<file path="config.mk">
export PLATFORM = asap7
export DESIGN_NAME = seg7_scan_driver_04
export DESIGN_NICKNAME = d
export VERILOG_FILES = /design/src/rtl/seg7_scan_driver_04.sv
export SDC_FILE = /design/constraint.sdc
export NUM_CORES = 1
export LEC_CHECK = 0
export ABC_AREA = 1
export BUFFER_PORTS_ARGS = -buffer_cell BUFx2_ASAP7_75t_R
export CAP_MARGIN = 15
export CORE_ASPECT_RATIO = 2
export CORE_MARGIN = 2
export CORE_UTILIZATION = 40
export CORNER = WC
export DETAILED_ROUTE_END_ITERATION = 7
export MAX_ROUTING_LAYER = M5
export PLACE_DENSITY = 0.57
export SETUP_SLACK_MARGIN = 20.0
export SLEW_MARGIN = 10
export SYNTH_ARGS = -nofsm -noshare
export SYNTH_HDL_FRONTEND = slang
export SYNTH_SLANG_ARGS = --single-unit
export TNS_END_PERCENT = 5
</file>
<file path="constraint.sdc">
# times in ps, capacitances in fF
create_clock -name clk_04 -period 560 [get_ports clk_04]
set_clock_uncertainty 20 [all_clocks]
set_input_delay 112 -clock clk_04 [delete_from_list [all_inputs] [get_ports clk_04]]
set_output_delay 112 -clock clk_04 [all_outputs]
set_load 1 [all_outputs]
</file>
<file path="src/rtl/seg7_scan_driver_04.sv">
// Six-digit multiplexed 7-segment driver for an HH.MM.SS clock display.
// Optional macro LZ_BLANK_EN blanks the hour tens digit when it is zero.
module seg7_scan_driver_04 #(
  parameter int unsigned SCAN_DIV = 50000
) (
  input  logic       clk_04,
  input  logic       rst_04,
  input  logic [7:0] sec_04,
  input  logic [7:0] min_04,
  input  logic [7:0] hour_04,
  output logic [5:0] sel_04,
  output logic [6:0] seg_04,
  output logic       dp_04
);

  localparam logic [15:0] DivLast = 16'(SCAN_DIV - 1);

  logic [15:0] div_q, div_d;
  logic [2:0]  idx_q, idx_d;
  logic [23:0] snap_q, snap_d;
  logic [5:0]  sel_q, sel_d;
  logic [6:0]  seg_q, seg_d;
  logic        dp_q, dp_d;
  logic        div_wrap;
  logic [3:0]  nib;

  function automatic logic [6:0] decode(input logic [3:0] v);
    logic [6:0] s;
    unique case (v)
      4'd0:    s = 7'h40;
      4'd1:    s = 7'h79;
      4'd2:    s = 7'h24;
      4'd3:    s = 7'h30;
      4'd4:    s = 7'h19;
      4'd5:    s = 7'h12;
      4'd6:    s = 7'h02;
      4'd7:    s = 7'h78;
      4'd8:    s = 7'h00;
      4'd9:    s = 7'h10;
      default: s = 7'h3F;
    endcase
    return s;
  endfunction

  always_comb begin
    div_wrap = (div_q == DivLast);
    div_d    = div_wrap ? 16'd0 : div_q + 16'd1;
    idx_d    = idx_q;
    if (div_wrap) idx_d = (idx_q == 3'd5) ? 3'd0 : idx_q + 3'd1;
    // Snapshot only at the frame boundary so a frame never mixes old and new time.
    snap_d = (div_wrap && idx_q == 3'd5) ? {hour_04, min_04, sec_04} : snap_q;

    unique case (idx_q)
      3'd0:    nib = snap_q[3:0];
      3'd1:    nib = snap_q[7:4];
      3'd2:    nib = snap_q[11:8];
      3'd3:    nib = snap_q[15:12];
      3'd4:    nib = snap_q[19:16];
      3'd5:    nib = snap_q[23:20];
      default: nib = 4'd0;
    endcase

    sel_d = ~(6'd1 << idx_q);
    dp_d  = !(idx_q == 3'd2 || idx_q == 3'd4);
    seg_d = decode(nib);
`ifdef LZ_BLANK_EN
    if (idx_q == 3'd5 && nib == 4'd0) seg_d = 7'h7F;
`endif
  end

  always_ff @(posedge clk_04 or posedge rst_04) begin
    if (rst_04) begin
      div_q  <= '0;
      idx_q  <= '0;
      snap_q <= '0;
      sel_q  <= 6'h3F;
      seg_q  <= 7'h7F;
      dp_q   <= 1'b1;
    end else begin
      div_q  <= div_d;
      idx_q  <= idx_d;
      snap_q <= snap_d;
      sel_q  <= sel_d;
      seg_q  <= seg_d;
      dp_q   <= dp_d;
    end
  end

  assign sel_04 = sel_q;
  assign seg_04 = seg_q;
  assign dp_04  = dp_q;

endmodule

</file>
# Word level (Yosys, flattened, before mapping)
# Memories as Yosys holds them, arrays and structs flattened. A register that Yosys moved wholly into a read port is not among the register bits.
# Index checks and enable logic that the tools add are counted.
# totals
ff_bits	50
mem_bits_ro	112
in_bits	26
wordCells	23
n_memories	1
# op_classes
addsub	2
eq_ne	6
shifts	1
n_mux	3
n_bitwise	1
n_reduce_logical	4
# mem_list
memory	words	word_bits	read_ports	rd_clocked_by_memory_dff	wr	line	text
(no name shown)	16	7	1	1	0	29	unique case (v)
# ops
operator	count
case mux 4 bit (6 select lines)	1
adder 16 x 1 -> 16 bit (second input constant)	1
== test 16 bit (second input constant)	1
two-way mux 16 bit	1
== test 3 x 2 -> 1 bit (second input constant)	2
== test 3 bit (second input constant)	2
inverter 6 bit	1
<< shifter 1 x 3 -> 6 bit (first input constant)	1
adder 3 x 1 -> 3 bit (second input constant)	1
== test 3 x 1 -> 1 bit (second input constant)	1
logical NOT 3 bit	1
two-way mux 3 bit	1
logical AND 1 bit	1
logical NOT 1 bit	1
logical OR 1 bit	1

# Logic depth before layout (Yosys ltp)
# Gate-level depths: netlist of run 1.
# logic_depth
word_depth	3
depth_mapped	10
ltp_nobuf	9

# Worst setup path after synthesis of run 1
# Ideal clock, no wire load.
# synth_timing
kind	flip-flop to flip-flop
start	register idx_q[0]
end	register seg_q[1] (netlist: seg_04[1])
setup_ps	36.4
t_arrival_ps	400.9
required_time_ps	503.6
path_slack_ps	102.7
stages_incl_launch_ff	11
n_path_buf	1
period_less_slack_ps	457.3
path_cell_list	DFFASRHQNx1 > BUFx12f > NAND2x2 > NOR2x2 > NAND2x1 > NAND2x1 > NOR3x2 > NAND2x2 > AOI21x1 > INVx2 > NAND2x2
# synth_between
elab_chain_len	2
elab_cells_between_ends	7
# synth_rtl
element	line	text
start, declared	19	logic [2:0] idx_q, idx_d;
start signal, assigned	81	idx_q <= idx_d;
== test 3 bit, or another cell as far along	53	unique case (idx_q)
case mux 4 bit (6 select lines) *	53	
end, declared	22	logic [6:0] seg_q, seg_d;
# Mark *: on every way between the ends. The rest lies on a longest branch, timed or not.
# A chain may end at the register's enable or synchronous reset.

# Worst setup path after layout of run 1
# layout_timing
start	register idx_q[1]
end	register seg_q[1] (netlist: seg_04[1])
# The elaborated chain is that of the path after synthesis.

==> qor.txt, run 1 <==
Outcome -> finished clean
Final Cycle Share -> 88.7%
H-tree levels -> 3
IO Pins -> 40
Setup violators final -> 0
Worst-margin pin slew -> 197 ps
Register area share after synthesis -> 43.6%
Largest family of logic cells by synthesized area -> simple AND/OR/NAND/NOR gates
Vias in the first global route -> 3003
Clock Tree Buf Depth -> 2
Post-synthesis adder-cell area fraction -> 0%
Gr ovfl total -> 0
Root Buffer -> BUFx4
Commonest cells after routing, fill and taps aside -> 68 x INVx1, 57 x DFFASRHQNx1, 57 x TIEHIx1
FMAX -> 2010 MHz
Ratio of cells with drive above 1 in the final layout -> 23.6%
Final min period -> 497 ps
Clock Latency Late Sink -> 89 ps
Simple-gate portion of the synthesized area -> 31.2%
Crit path required time -> 599 ps
Syn Inst Count -> 342
DIE AREA -> 234 sq um
Vias -> 3019
Setup bufs post-CTS -> 0
Setup TNS -> 0 ps
Clk sinks -> 57
Dominant cell type by area after synthesis -> DFFASRHQNx1
Min-Delay Path Class -> primary input to flip-flop
NumNets Final -> 475
DPL Wire Length -> 761 um
Largest delay contributor family on the critical path -> flip-flops
Pwr Total -> 0.000165 W
Peak supply drop -> 887 uV
CP Max Fanout -> 8
First-pass GRT wire length -> 1490 um
Num rows -> 57
Wire per inst -> 1.64 um
CP bufs+invs -> 2
CTS tree -> built
Routed WL -> 930 um
Initial Util -> 41.4%
RSZ-0062 raised after global routing -> false
Critical Path AT -> 536 ps
Antenna-violating nets left -> 0
# diodes -> 0
Largest net degree at the start of global routing -> 38
CTS Buf Count -> 9
DRC -> 0
Vias per cell -> 5.32
Placed cell areas -> 58.0 sq um
DR iter-0 viols -> 29
GRT Total Usage -> 6.73%
Port-buffer cells -> 39
Static Leakage -> 634 nW
Ys async rst share -> 100%
Crit-path cells -> BUFx2, NAND3x2, OAI22x1, NOR3x2, NAND2x1, AOI21x1, INVx2, NAND2x2
Syn Area/Cell -> 0.145 sq um
Crit. End Element -> flip-flop
Ys flop type -> DFFASRHQNx1
Endpoints failing hold -> 0
Chip height -> 19.7 um
# fillers -> 680
Critical path class -> flip-flop to flip-flop
Most common cell after layout, fill and taps aside -> INVx1
Slew headroom -> 38.5%
Drt first pass iters -> 3
#FFs+latches synth -> 57
Synth cell types -> 31
Core ar. -> 120 sq um
Compound-Gate Fraction of Synth Area -> 12.6%
Mapped cell area -> 49.6 sq um
Top cells by area, synth -> DFFASRHQNx1 44%, OAI21x1 7.5%, NOR2x1 6.5%, INVx1 6.1%, NAND2x1 6.0%
CP peak stage delay -> 141 ps
Synth warn -> 1
Post-synth top area share -> 43.6%
XOR/XNOR Fraction of Synth Area -> 3.59%
Crit start category -> flip-flop
Post-CTS Resized -> 0
Fin area -> 60.0 sq um
Max cap viols -> 0
Cts hold-fix bufs -> 0
Slowest CP cell -> DFFASRHQNx1
Pwr dens -> 2750 nW/um^2
Reg clk slew, reported paths -> 29 ps
Die W -> 11.9 um
Synth-to-layout area growth -> 21.0%
Final Max Slew Viols -> 0
GPL Wtd Cong -> 0.618
[power breakdown]
part | internal (W) | switching (W)
combinational | 0.00000232 | 0.00000560
clock | 0.0000520 | 0.0000330
sequential | 0.0000716 | 0
total | 0.000126 | 0.0000386
[area by class of cell]
| type | instances | area (sq um) | share of cell area, % |
|---|---|---|---|
| Tie cell | 57 | 2.49 | 4.15 |
| Tap cell | 114 | 3.32 | 5.54 |
| Clock buffer | 16 | 2.03 | 3.38 |
| Sequential cell | 57 | 21.6 | 36.0 |
| Multi-Input combinational cell | 200 | 23.5 | 39.2 |
| Inverter | 75 | 3.40 | 5.66 |
| Timing Repair Buffer | 49 | 3.67 | 6.12 |
[flip-flops by register name (all words and copies together) (netlist names)]
register / cells
dp_04: 1
div_q: 16
idx_q: 3
sel_04: 6
seg_04: 7
snap_q: 24
[worst register-to-register path: stages (launching register included)]
cell         delay [ps]
DFFASRHQNx1         141
BUFx2                64
NAND3x2              59
OAI22x1              52
NOR3x2               36
NAND2x1              30
AOI21x1              31
INVx2                20
NAND2x2              15
[per-layer routing]
metal  up-vias  GRT usage (%)  routed length, um
M4          28           2.05                 51
M3          84           12.0                534
M2        1700           8.41                290
M1        1207              -                  -
M5           0           2.34                 53
M7           -              -                  0
M6           0              -                  0
[metrics by stage]
step / cells / util, % / setup slack (ps) / hold WS, ps
after floorplan: 398 / - / 42.4 / 59.3
after global placement: 552 / 48.5 / 63.6 / 62.1
after detailed placement: 552 / 48.5 / 62.7 / 63.7
after CTS: 568 / 50.2 / 60.2 / 23.5
after global routing: 568 / 50.2 / 43.7 / 18.5
final: 568 / 50.2 / 63.2 / 26.6
[path summary, 6_finish.rpt]
kind | start | endpoint | slack (ps) | cells after the start
worst max register to register | idx_q[1] | seg_04[1] | 63 | 8
worst max-delay path | idx_q[1] | seg_04[1] | 63 | 8
min in group asynchronous | rst_04 | snap_q[3] | 44 | 2
worst min register to register | div_q[0] | div_q[0] | 62 | 0
max in group asynchronous | rst_04 | div_q[10] | 334 | 3
worst min-delay path | sec_04[4] | snap_q[4] | 27 | 3
[Yosys cell counts (all sizes together) (2+ instances only)]
master and n:
XOR2 11, AND3 5, INV 75, DFFASRHQN 57
OR4 2, AO21 16, AND2 4, AOI21 2
NOR2 41, OAI21 32, OAI22 2, NAND3 20
OA21 4, NOR3 15, BUF 9, NAND2 41
AND4 3
[logic make-up (layout without fill, tap and decap cells)]
kind of cell              count (synthesis)  in the layout
AOI/OAI and AO/OA                        57             57
xor gates and xnor gates                 11             11
buffers and inverters                    84            140
DFF                                      57             57
other                                     1             57
and+or+nand+nor                         132            132
No activity file was read; power rests on OpenSTA's default activity.
==> run 2, diff against run 1 <==
--- a/config.mk
+++ b/config.mk
@@ -6,7 +6,7 @@
 export NUM_CORES = 1
 export LEC_CHECK = 0
 export ABC_AREA = 1
-export BUFFER_PORTS_ARGS = -buffer_cell BUFx2_ASAP7_75t_R
+export BUFFER_PORTS_ARGS = -buffer_cell BUFx3_ASAP7_75t_R
 export CAP_MARGIN = 15
 export CORE_ASPECT_RATIO = 2
 export CORE_MARGIN = 2
==> qor.txt, run 2 (same netlist as run 1, synthesis figures left out) <==
Endpoints failing hold -> 0 (unchanged)
Most common cell after layout, fill and taps aside -> INVx1 (unchanged)
Die W -> 11.9 um (unchanged)
Synth-to-layout area growth -> 21.8% (was 21.0%)
Placed cell areas -> 58.6 sq um (was 58.0 sq um)
DPL Wire Length -> 758 um (was 761 um)
Switching portion of total power -> 24.3% (was 23.4%)
Clock Latency Late Sink -> 90 ps (was 89 ps)
Gr ovfl total -> 0 (unchanged)
R2r endpoint -> seg_04[1] (unchanged)
Comb pwr share -> 5.7% (was 5.1%)
Crit path required time -> 599 ps (about the same)
Vias -> 2969 (was 3019)
Clock Tree Buf Depth -> 2 (unchanged)
Core ar. -> 120 sq um (unchanged)
Dpl cells -> 552 (unchanged)
Routed WL -> 920 um (was 930 um)
# fillers -> 673 (was 680)
Clk pwr share -> 49.3% (was 51.5%)
Setup violators final -> 0 (unchanged)
Critical Path AT -> 542 ps (was 536 ps)
Sw Pwr -> 0.0000389 W (was 0.0000386 W)
Final Max Slew Viols -> 0 (unchanged)
Post-CTS Resized -> 0 (unchanged)
Critical path class -> flip-flop to flip-flop (unchanged)
DRC -> 0 (unchanged)
Crit start category -> flip-flop (unchanged)
Num rows -> 57 (unchanged)
# diodes -> 0 (unchanged)
Root Buffer -> BUFx4 (unchanged)
CP Max Fanout -> 12 (was 8)
GRT Total Usage -> 6.59% (was 6.73%)
First-pass GRT wire length -> 1480 um (was 1490 um)
Setup bufs post-CTS -> 0 (unchanged)
Reg clk slew, reported paths -> 30 ps (was 29 ps)
Initial Util -> 41.4% (unchanged)
Multi-input logic area -> 23.5 sq um (unchanged)
Reg-to-Reg Start -> idx_q[2] (was idx_q[1])
Hold Path Depth -> 3 (unchanged)
Commonest cells after routing, fill and taps aside -> 68 x INVx1, 57 x DFFASRHQNx1, 57 x TIEHIx1 (unchanged)
Worst-margin pin slew -> 207 ps (was 197 ps)
Worst Hold Launch -> min_04[2] (was sec_04[4])
H-tree levels -> 3 (unchanged)
DIE AREA -> 234 sq um (unchanged)
Peak supply drop -> 879 uV (was 887 uV)
Drt first pass iters -> 4 (was 3)
Slew headroom -> 35.4% (was 38.5%)
IO Pins -> 40 (unchanged)
DR iter-0 viols -> 51 (was 29)
Sequential share of power -> 45.0% (was 43.4%)
Wire per inst -> 1.62 um (was 1.64 um)
Hold EP -> snap_q[10] (was snap_q[4])
FMAX -> 1990 MHz (was 2010 MHz)
CTS Buf Count -> 9 (unchanged)
Vias in the first global route -> 2998 (was 3003)
Int Power -> 0.000120 W (was 0.000126 W)
Final Cycle Share -> 89.9% (was 88.7%)
Setup TNS -> 0 ps (unchanged)
Cts hold-fix bufs -> 0 (unchanged)
Fin area -> 60.4 sq um (was 60.0 sq um)
Reg2Reg Setup Slack -> 56 ps (was 63 ps)
NumNets Final -> 475 (unchanged)
Clk sinks -> 57 (unchanged)
Min-Delay Path Class -> primary input to flip-flop (unchanged)
Antenna-violating nets left -> 0 (unchanged)
Ratio of cells with drive above 1 in the final layout -> 23.4% (was 23.6%)
Outcome -> finished clean (unchanged)
CTS tree -> built (unchanged)
Non-Filler Instances -> 567 (was 568)
Biggest register -> snap_q (unchanged)
Port-buffer cells -> 39 (unchanged)
R2R depth -> 9 (was 8)
Register Area -> 21.6 sq um (unchanged)
Crit. End Element -> flip-flop (unchanged)
Vias per cell -> 5.24 (was 5.32)
Largest net degree at the start of global routing -> 38 (unchanged)
Max cap viols -> 0 (unchanged)
Number of flip-flops in the largest register -> 24 (unchanged)
Chip height -> 19.7 um (unchanged)
Pwr dens -> 2640 nW/um^2 (was 2750 nW/um^2)
Final min period -> 504 ps (was 497 ps)
Static Leakage -> 656 nW (was 634 nW)
GPL Wtd Cong -> 0.635 (was 0.618)
RSZ-0062 raised after global routing -> false (unchanged)
-- run 2: cell types whose count changed in the layout (fill, tap and decap cells not counted) --
cell and delta:
BUFx2 -39, INVx3 +1, BUFx10 -1, BUFx3 +37, BUFx6f +1
-- run 2: how the worst max path moves through the flow --
stage	startpoint	to	slack [ps]	cells past startpoint
5_1_grt	idx_q[0]	seg_04[3]	39	8
2_1_floorplan	rst_04	dp_04	42	1
3_3_place_gp	idx_q[2]	seg_04[1]	62	9
4_1_cts	idx_q[0]	seg_04[3]	56	8
3_5_place_dp	idx_q[0]	seg_04[3]	61	8
6_report	idx_q[2]	seg_04[1]	56	9
-- run 2: critical path, stage by stage (launching register included) --
cell and delay (ps):
DFFASRHQNx1 125, BUFx3 82, NAND3x2 48, NOR2x1 26, NOR2x1 21, NAND3x1 48, NAND2x1 32, AOI21x1 32
INVx2 20, NAND2x2 15
-- run 2: metal layers --
layer / part of all wire, % / vias to the layer above / GRT usage [%] / routed length [um]
M7: 0 / - / - / 0
M6: 0 / 0 / - / 0
M5: 5.2 / 0 / 2.23 / 48
M4: 5.2 / 33 / 1.89 / 48
M3: 58 / 89 / 11.7 / 536
M2: 31 / 1643 / 8.48 / 286
M1: - / 1204 / - / -
-- run 2: power by group through the flow --
| stage | logic, W | registers (W) | clock network (W) |
|---|---|---|---|
| 2_1_floorplan | 0.00000517 | 0.0000739 | 0 |
| 3_3_place_gp | 0.00000915 | 0.0000737 | 0 |
| 3_5_place_dp | 0.00000919 | 0.0000737 | 0 |
| 4_1_cts | 0.00000919 | 0.0000717 | 0.0000800 |
| 5_1_grt | 0.00000988 | 0.0000717 | 0.0000832 |
| 6_report | 0.00000917 | 0.0000717 | 0.0000787 |
-- run 2: cell type report --
type | instances | share of cell area (%)
Multi-Input combinational cell | 200 | 38.9
Sequential cell | 57 | 35.8
Timing Repair Buffer | 49 | 7.09
Inverter | 75 | 5.62
Tap cell | 114 | 5.50
Tie cell | 57 | 4.13
Clock buffer | 14 | 2.90
Clock inverter | 1 | 0.121
-- run 2: metrics by stage --
step | power [W] | utilization (%) | worst slack, ps | hold WS, ps
finish | 0.000160 | 50.5 | 56.3 | 22.7
global route | 0.000165 | 50.5 | 39.3 | 17.0
CTS | 0.000161 | 50.5 | 55.9 | 20.3
detailed placement | 0.0000829 | 49.0 | 61.4 | 63.9
global placement | 0.0000828 | 49.0 | 62.3 | 62.0
floorplan | 0.0000791 | - | 42.4 | 59.3
==> run 3, diff against run 2 <==
--- a/config.mk
+++ b/config.mk
@@ -6,16 +6,17 @@
 export NUM_CORES = 1
 export LEC_CHECK = 0
 export ABC_AREA = 1
-export BUFFER_PORTS_ARGS = -buffer_cell BUFx3_ASAP7_75t_R
+export BUFFER_PORTS_ARGS = -buffer_cell BUFx2_ASAP7_75t_R
 export CAP_MARGIN = 15
 export CORE_ASPECT_RATIO = 2
 export CORE_MARGIN = 2
-export CORE_UTILIZATION = 40
+export CORE_UTILIZATION = 46
 export CORNER = WC
 export DETAILED_ROUTE_END_ITERATION = 7
 export MAX_ROUTING_LAYER = M5
-export PLACE_DENSITY = 0.57
+export PLACE_DENSITY = 0.64
 export SETUP_SLACK_MARGIN = 20.0
+export SKIP_LAST_GASP = 1
 export SLEW_MARGIN = 10
 export SYNTH_ARGS = -nofsm -noshare
 export SYNTH_HDL_FRONTEND = slang
==> qor.txt, run 3 (same netlist as run 1, synthesis figures left out) <==
Biggest register -> snap_q (unchanged)
Hold Path Depth -> 3 (unchanged)
Vias -> 3025 (was 2969)
Setup bufs post-CTS -> 0 (unchanged)
Post-CTS Resized -> 0 (unchanged)
Routed WL -> 903 um (was 920 um)
Placed cell areas -> 57.9 sq um (was 58.6 sq um)
Crit. End Element -> flip-flop (unchanged)
Cts hold-fix bufs -> 0 (unchanged)
Synth-to-layout area growth -> 19.5% (was 21.8%)
Slew headroom -> 39.2% (was 35.4%)
CP bufs+invs -> 2 (unchanged)
Critical path class -> flip-flop to flip-flop (unchanged)
Ratio of cells with drive above 1 in the final layout -> 23.2% (was 23.4%)
Register Area -> 21.6 sq um (unchanged)
Core ar. -> 104 sq um (was 120 sq um)
Setup TNS -> 0 ps (unchanged)
Final min period -> 493 ps (was 504 ps)
DIE AREA -> 212 sq um (was 234 sq um)
Number of flip-flops in the largest register -> 24 (unchanged)
Vias per cell -> 5.42 (was 5.24)
GPL Wtd Cong -> 0.688 (was 0.635)
Largest net degree at the start of global routing -> 39 (was 38)
Peak supply drop -> 674 uV (was 879 uV)
Max cap viols -> 0 (unchanged)
DR iter-0 viols -> 58 (was 51)
Wire per inst -> 1.62 um (about the same)
Endpoints failing hold -> 0 (unchanged)
Crit-path cells -> NOR2x1, NAND2x1, NOR2x2, NAND2x1, INVx2, NAND3x2, BUFx6f, NAND2x1, OAI21x1 (was BUFx3, NAND3x2, NOR2x1, NOR2x1, NAND3x1, NAND2x1, AOI21x1, INVx2, NAND2x2)
Slowest CP cell -> DFFASRHQNx1 (unchanged)
Antenna-violating nets left -> 0 (unchanged)
# fillers -> 595 (was 673)
CP peak stage delay -> 102 ps (was 125 ps)
CP Depth -> 9 (unchanged)
CTS Buf Count -> 9 (unchanged)
Final setup margin -> 66.7 ps (was 56.3 ps)
Min-Delay Path Class -> primary input to flip-flop (unchanged)
IO Pins -> 40 (unchanged)
CP Max Fanout -> 16 (was 12)
Commonest cells after routing, fill and taps aside -> 68 x INVx1, 57 x DFFASRHQNx1, 57 x TIEHIx1 (unchanged)
Pre-CTS WS -> 39.1 ps (was 61.4 ps)
R2R depth -> 9 (unchanged)
H-tree levels -> 3 (unchanged)
First-pass GRT wire length -> 1500 um (was 1480 um)
FMAX -> 2030 MHz (was 1990 MHz)
NumNets Final -> 477 (was 475)
Chip height -> 18.7 um (was 19.7 um)
Most common cell after layout, fill and taps aside -> INVx1 (unchanged)
CTS tree -> built (unchanged)
Num rows -> 53 (was 57)
RSZ-0062 raised after global routing -> false (unchanged)
DRC -> 0 (unchanged)
Final Max Slew Viols -> 0 (unchanged)
Static Leakage -> 628 nW (was 656 nW)
Clk sinks -> 57 (unchanged)
Non-Filler Instances -> 558 (was 567)
Clock Latency Late Sink -> 88 ps (was 90 ps)
Worst-margin pin slew -> 195 ps (was 207 ps)
Initial Util -> 47.5% (was 41.4%)
Drt first pass iters -> 4 (unchanged)
Root Buffer -> BUFx4 (unchanged)
Fin area -> 59.3 sq um (was 60.4 sq um)
CP dominant cell by count -> NAND2x1 (was NOR2x1)
Outcome -> finished clean (unchanged)
Vias in the first global route -> 3125 (was 2998)
Port-buffer cells -> 39 (unchanged)
DPL Wire Length -> 754 um (was 758 um)
Pwr dens -> 2370 nW/um^2 (was 2640 nW/um^2)
Final Cycle Share -> 88.1% (was 89.9%)
Setup violators final -> 0 (unchanged)
# diodes -> 0 (unchanged)
Reg clk slew, reported paths -> 29 ps (was 30 ps)
GRT Total Usage -> 7.41% (was 6.59%)
Multi-input logic area -> 23.5 sq um (unchanged)
Critical Path AT -> 531 ps (was 542 ps)
Dpl cells -> 545 (was 552)
Largest delay contributor family on the critical path -> simple AND/OR/NAND/NOR gates (unchanged)
Gr ovfl total -> 0 (unchanged)
Crit start category -> flip-flop (unchanged)
Die W -> 11.3 um (was 11.9 um)
Crit path required time -> 598 ps (was 599 ps)
Clock Tree Buf Depth -> 2 (unchanged)
run 3: cell count changes in the layout (fill, tap and decap cells not counted), sizes merged:
cell and delta:
BUF -1
run 3: final timing paths:
check | startpoint | end | slack [ps]
min in group asynchronous | rst_04 | snap_q[23] | 48
max in group asynchronous | rst_04 | idx_q[0] | 328
hold / removal | hour_04[1] | snap_q[17] | 27
hold reg to reg | div_q[0] | div_q[0] | 63
setup reg to reg | div_q[0] | snap_q[18] | 67
setup / recovery | div_q[0] | snap_q[18] | 67
run 3: cell type report:
| cell class | instances | share of cell area (%) |
|---|---|---|
| tie cells | 57 | 4.20 |
| inverters | 75 | 5.73 |
| clock inverters | 1 | 0.123 |
| flip-flops and latches | 57 | 36.4 |
| clock buffers | 11 | 1.97 |
| repair buffers | 51 | 6.69 |
| well taps | 106 | 5.21 |
| multi-input cells | 200 | 39.6 |
run 3: metrics by stage:
step,utilization [%],power [W],hold WS [ps]
detailed placement,55.5,0.0000820,63.4
global route,56.8,0.000145,20.6
CTS,56.7,0.000141,24.8
floorplan,-,0.0000791,59.3
global placement,55.5,0.0000820,61.9
finish,56.8,0.000141,26.5
run 3: layer usage:
layer	track usage, %	wire [um]	vias up
M4	1.86	53	36
M2	8.86	252	1688
M5	2.70	49	0
M1	-	-	1205
M3	13.8	548	96
M6	-	0	0
M7	-	0	-
run 3: power by group:
| part | total [W] | switching [W] | leakage (nW) | internal, W |
|---|---|---|---|---|
| clock | 0.0000604 | 0.0000312 | 20.2 | 0.0000291 |
| combinational | 0.00000834 | 0.00000560 | 455 | 0.00000229 |
| sequential | 0.0000718 | 0 | 153 | 0.0000716 |
| total | 0.000141 | 0.0000368 | 628 | 0.000103 |
run 3: worst min-delay path, stage by stage:
cell and delay, ps:
BUFx2 23, INVx1 13, OAI21x1 12
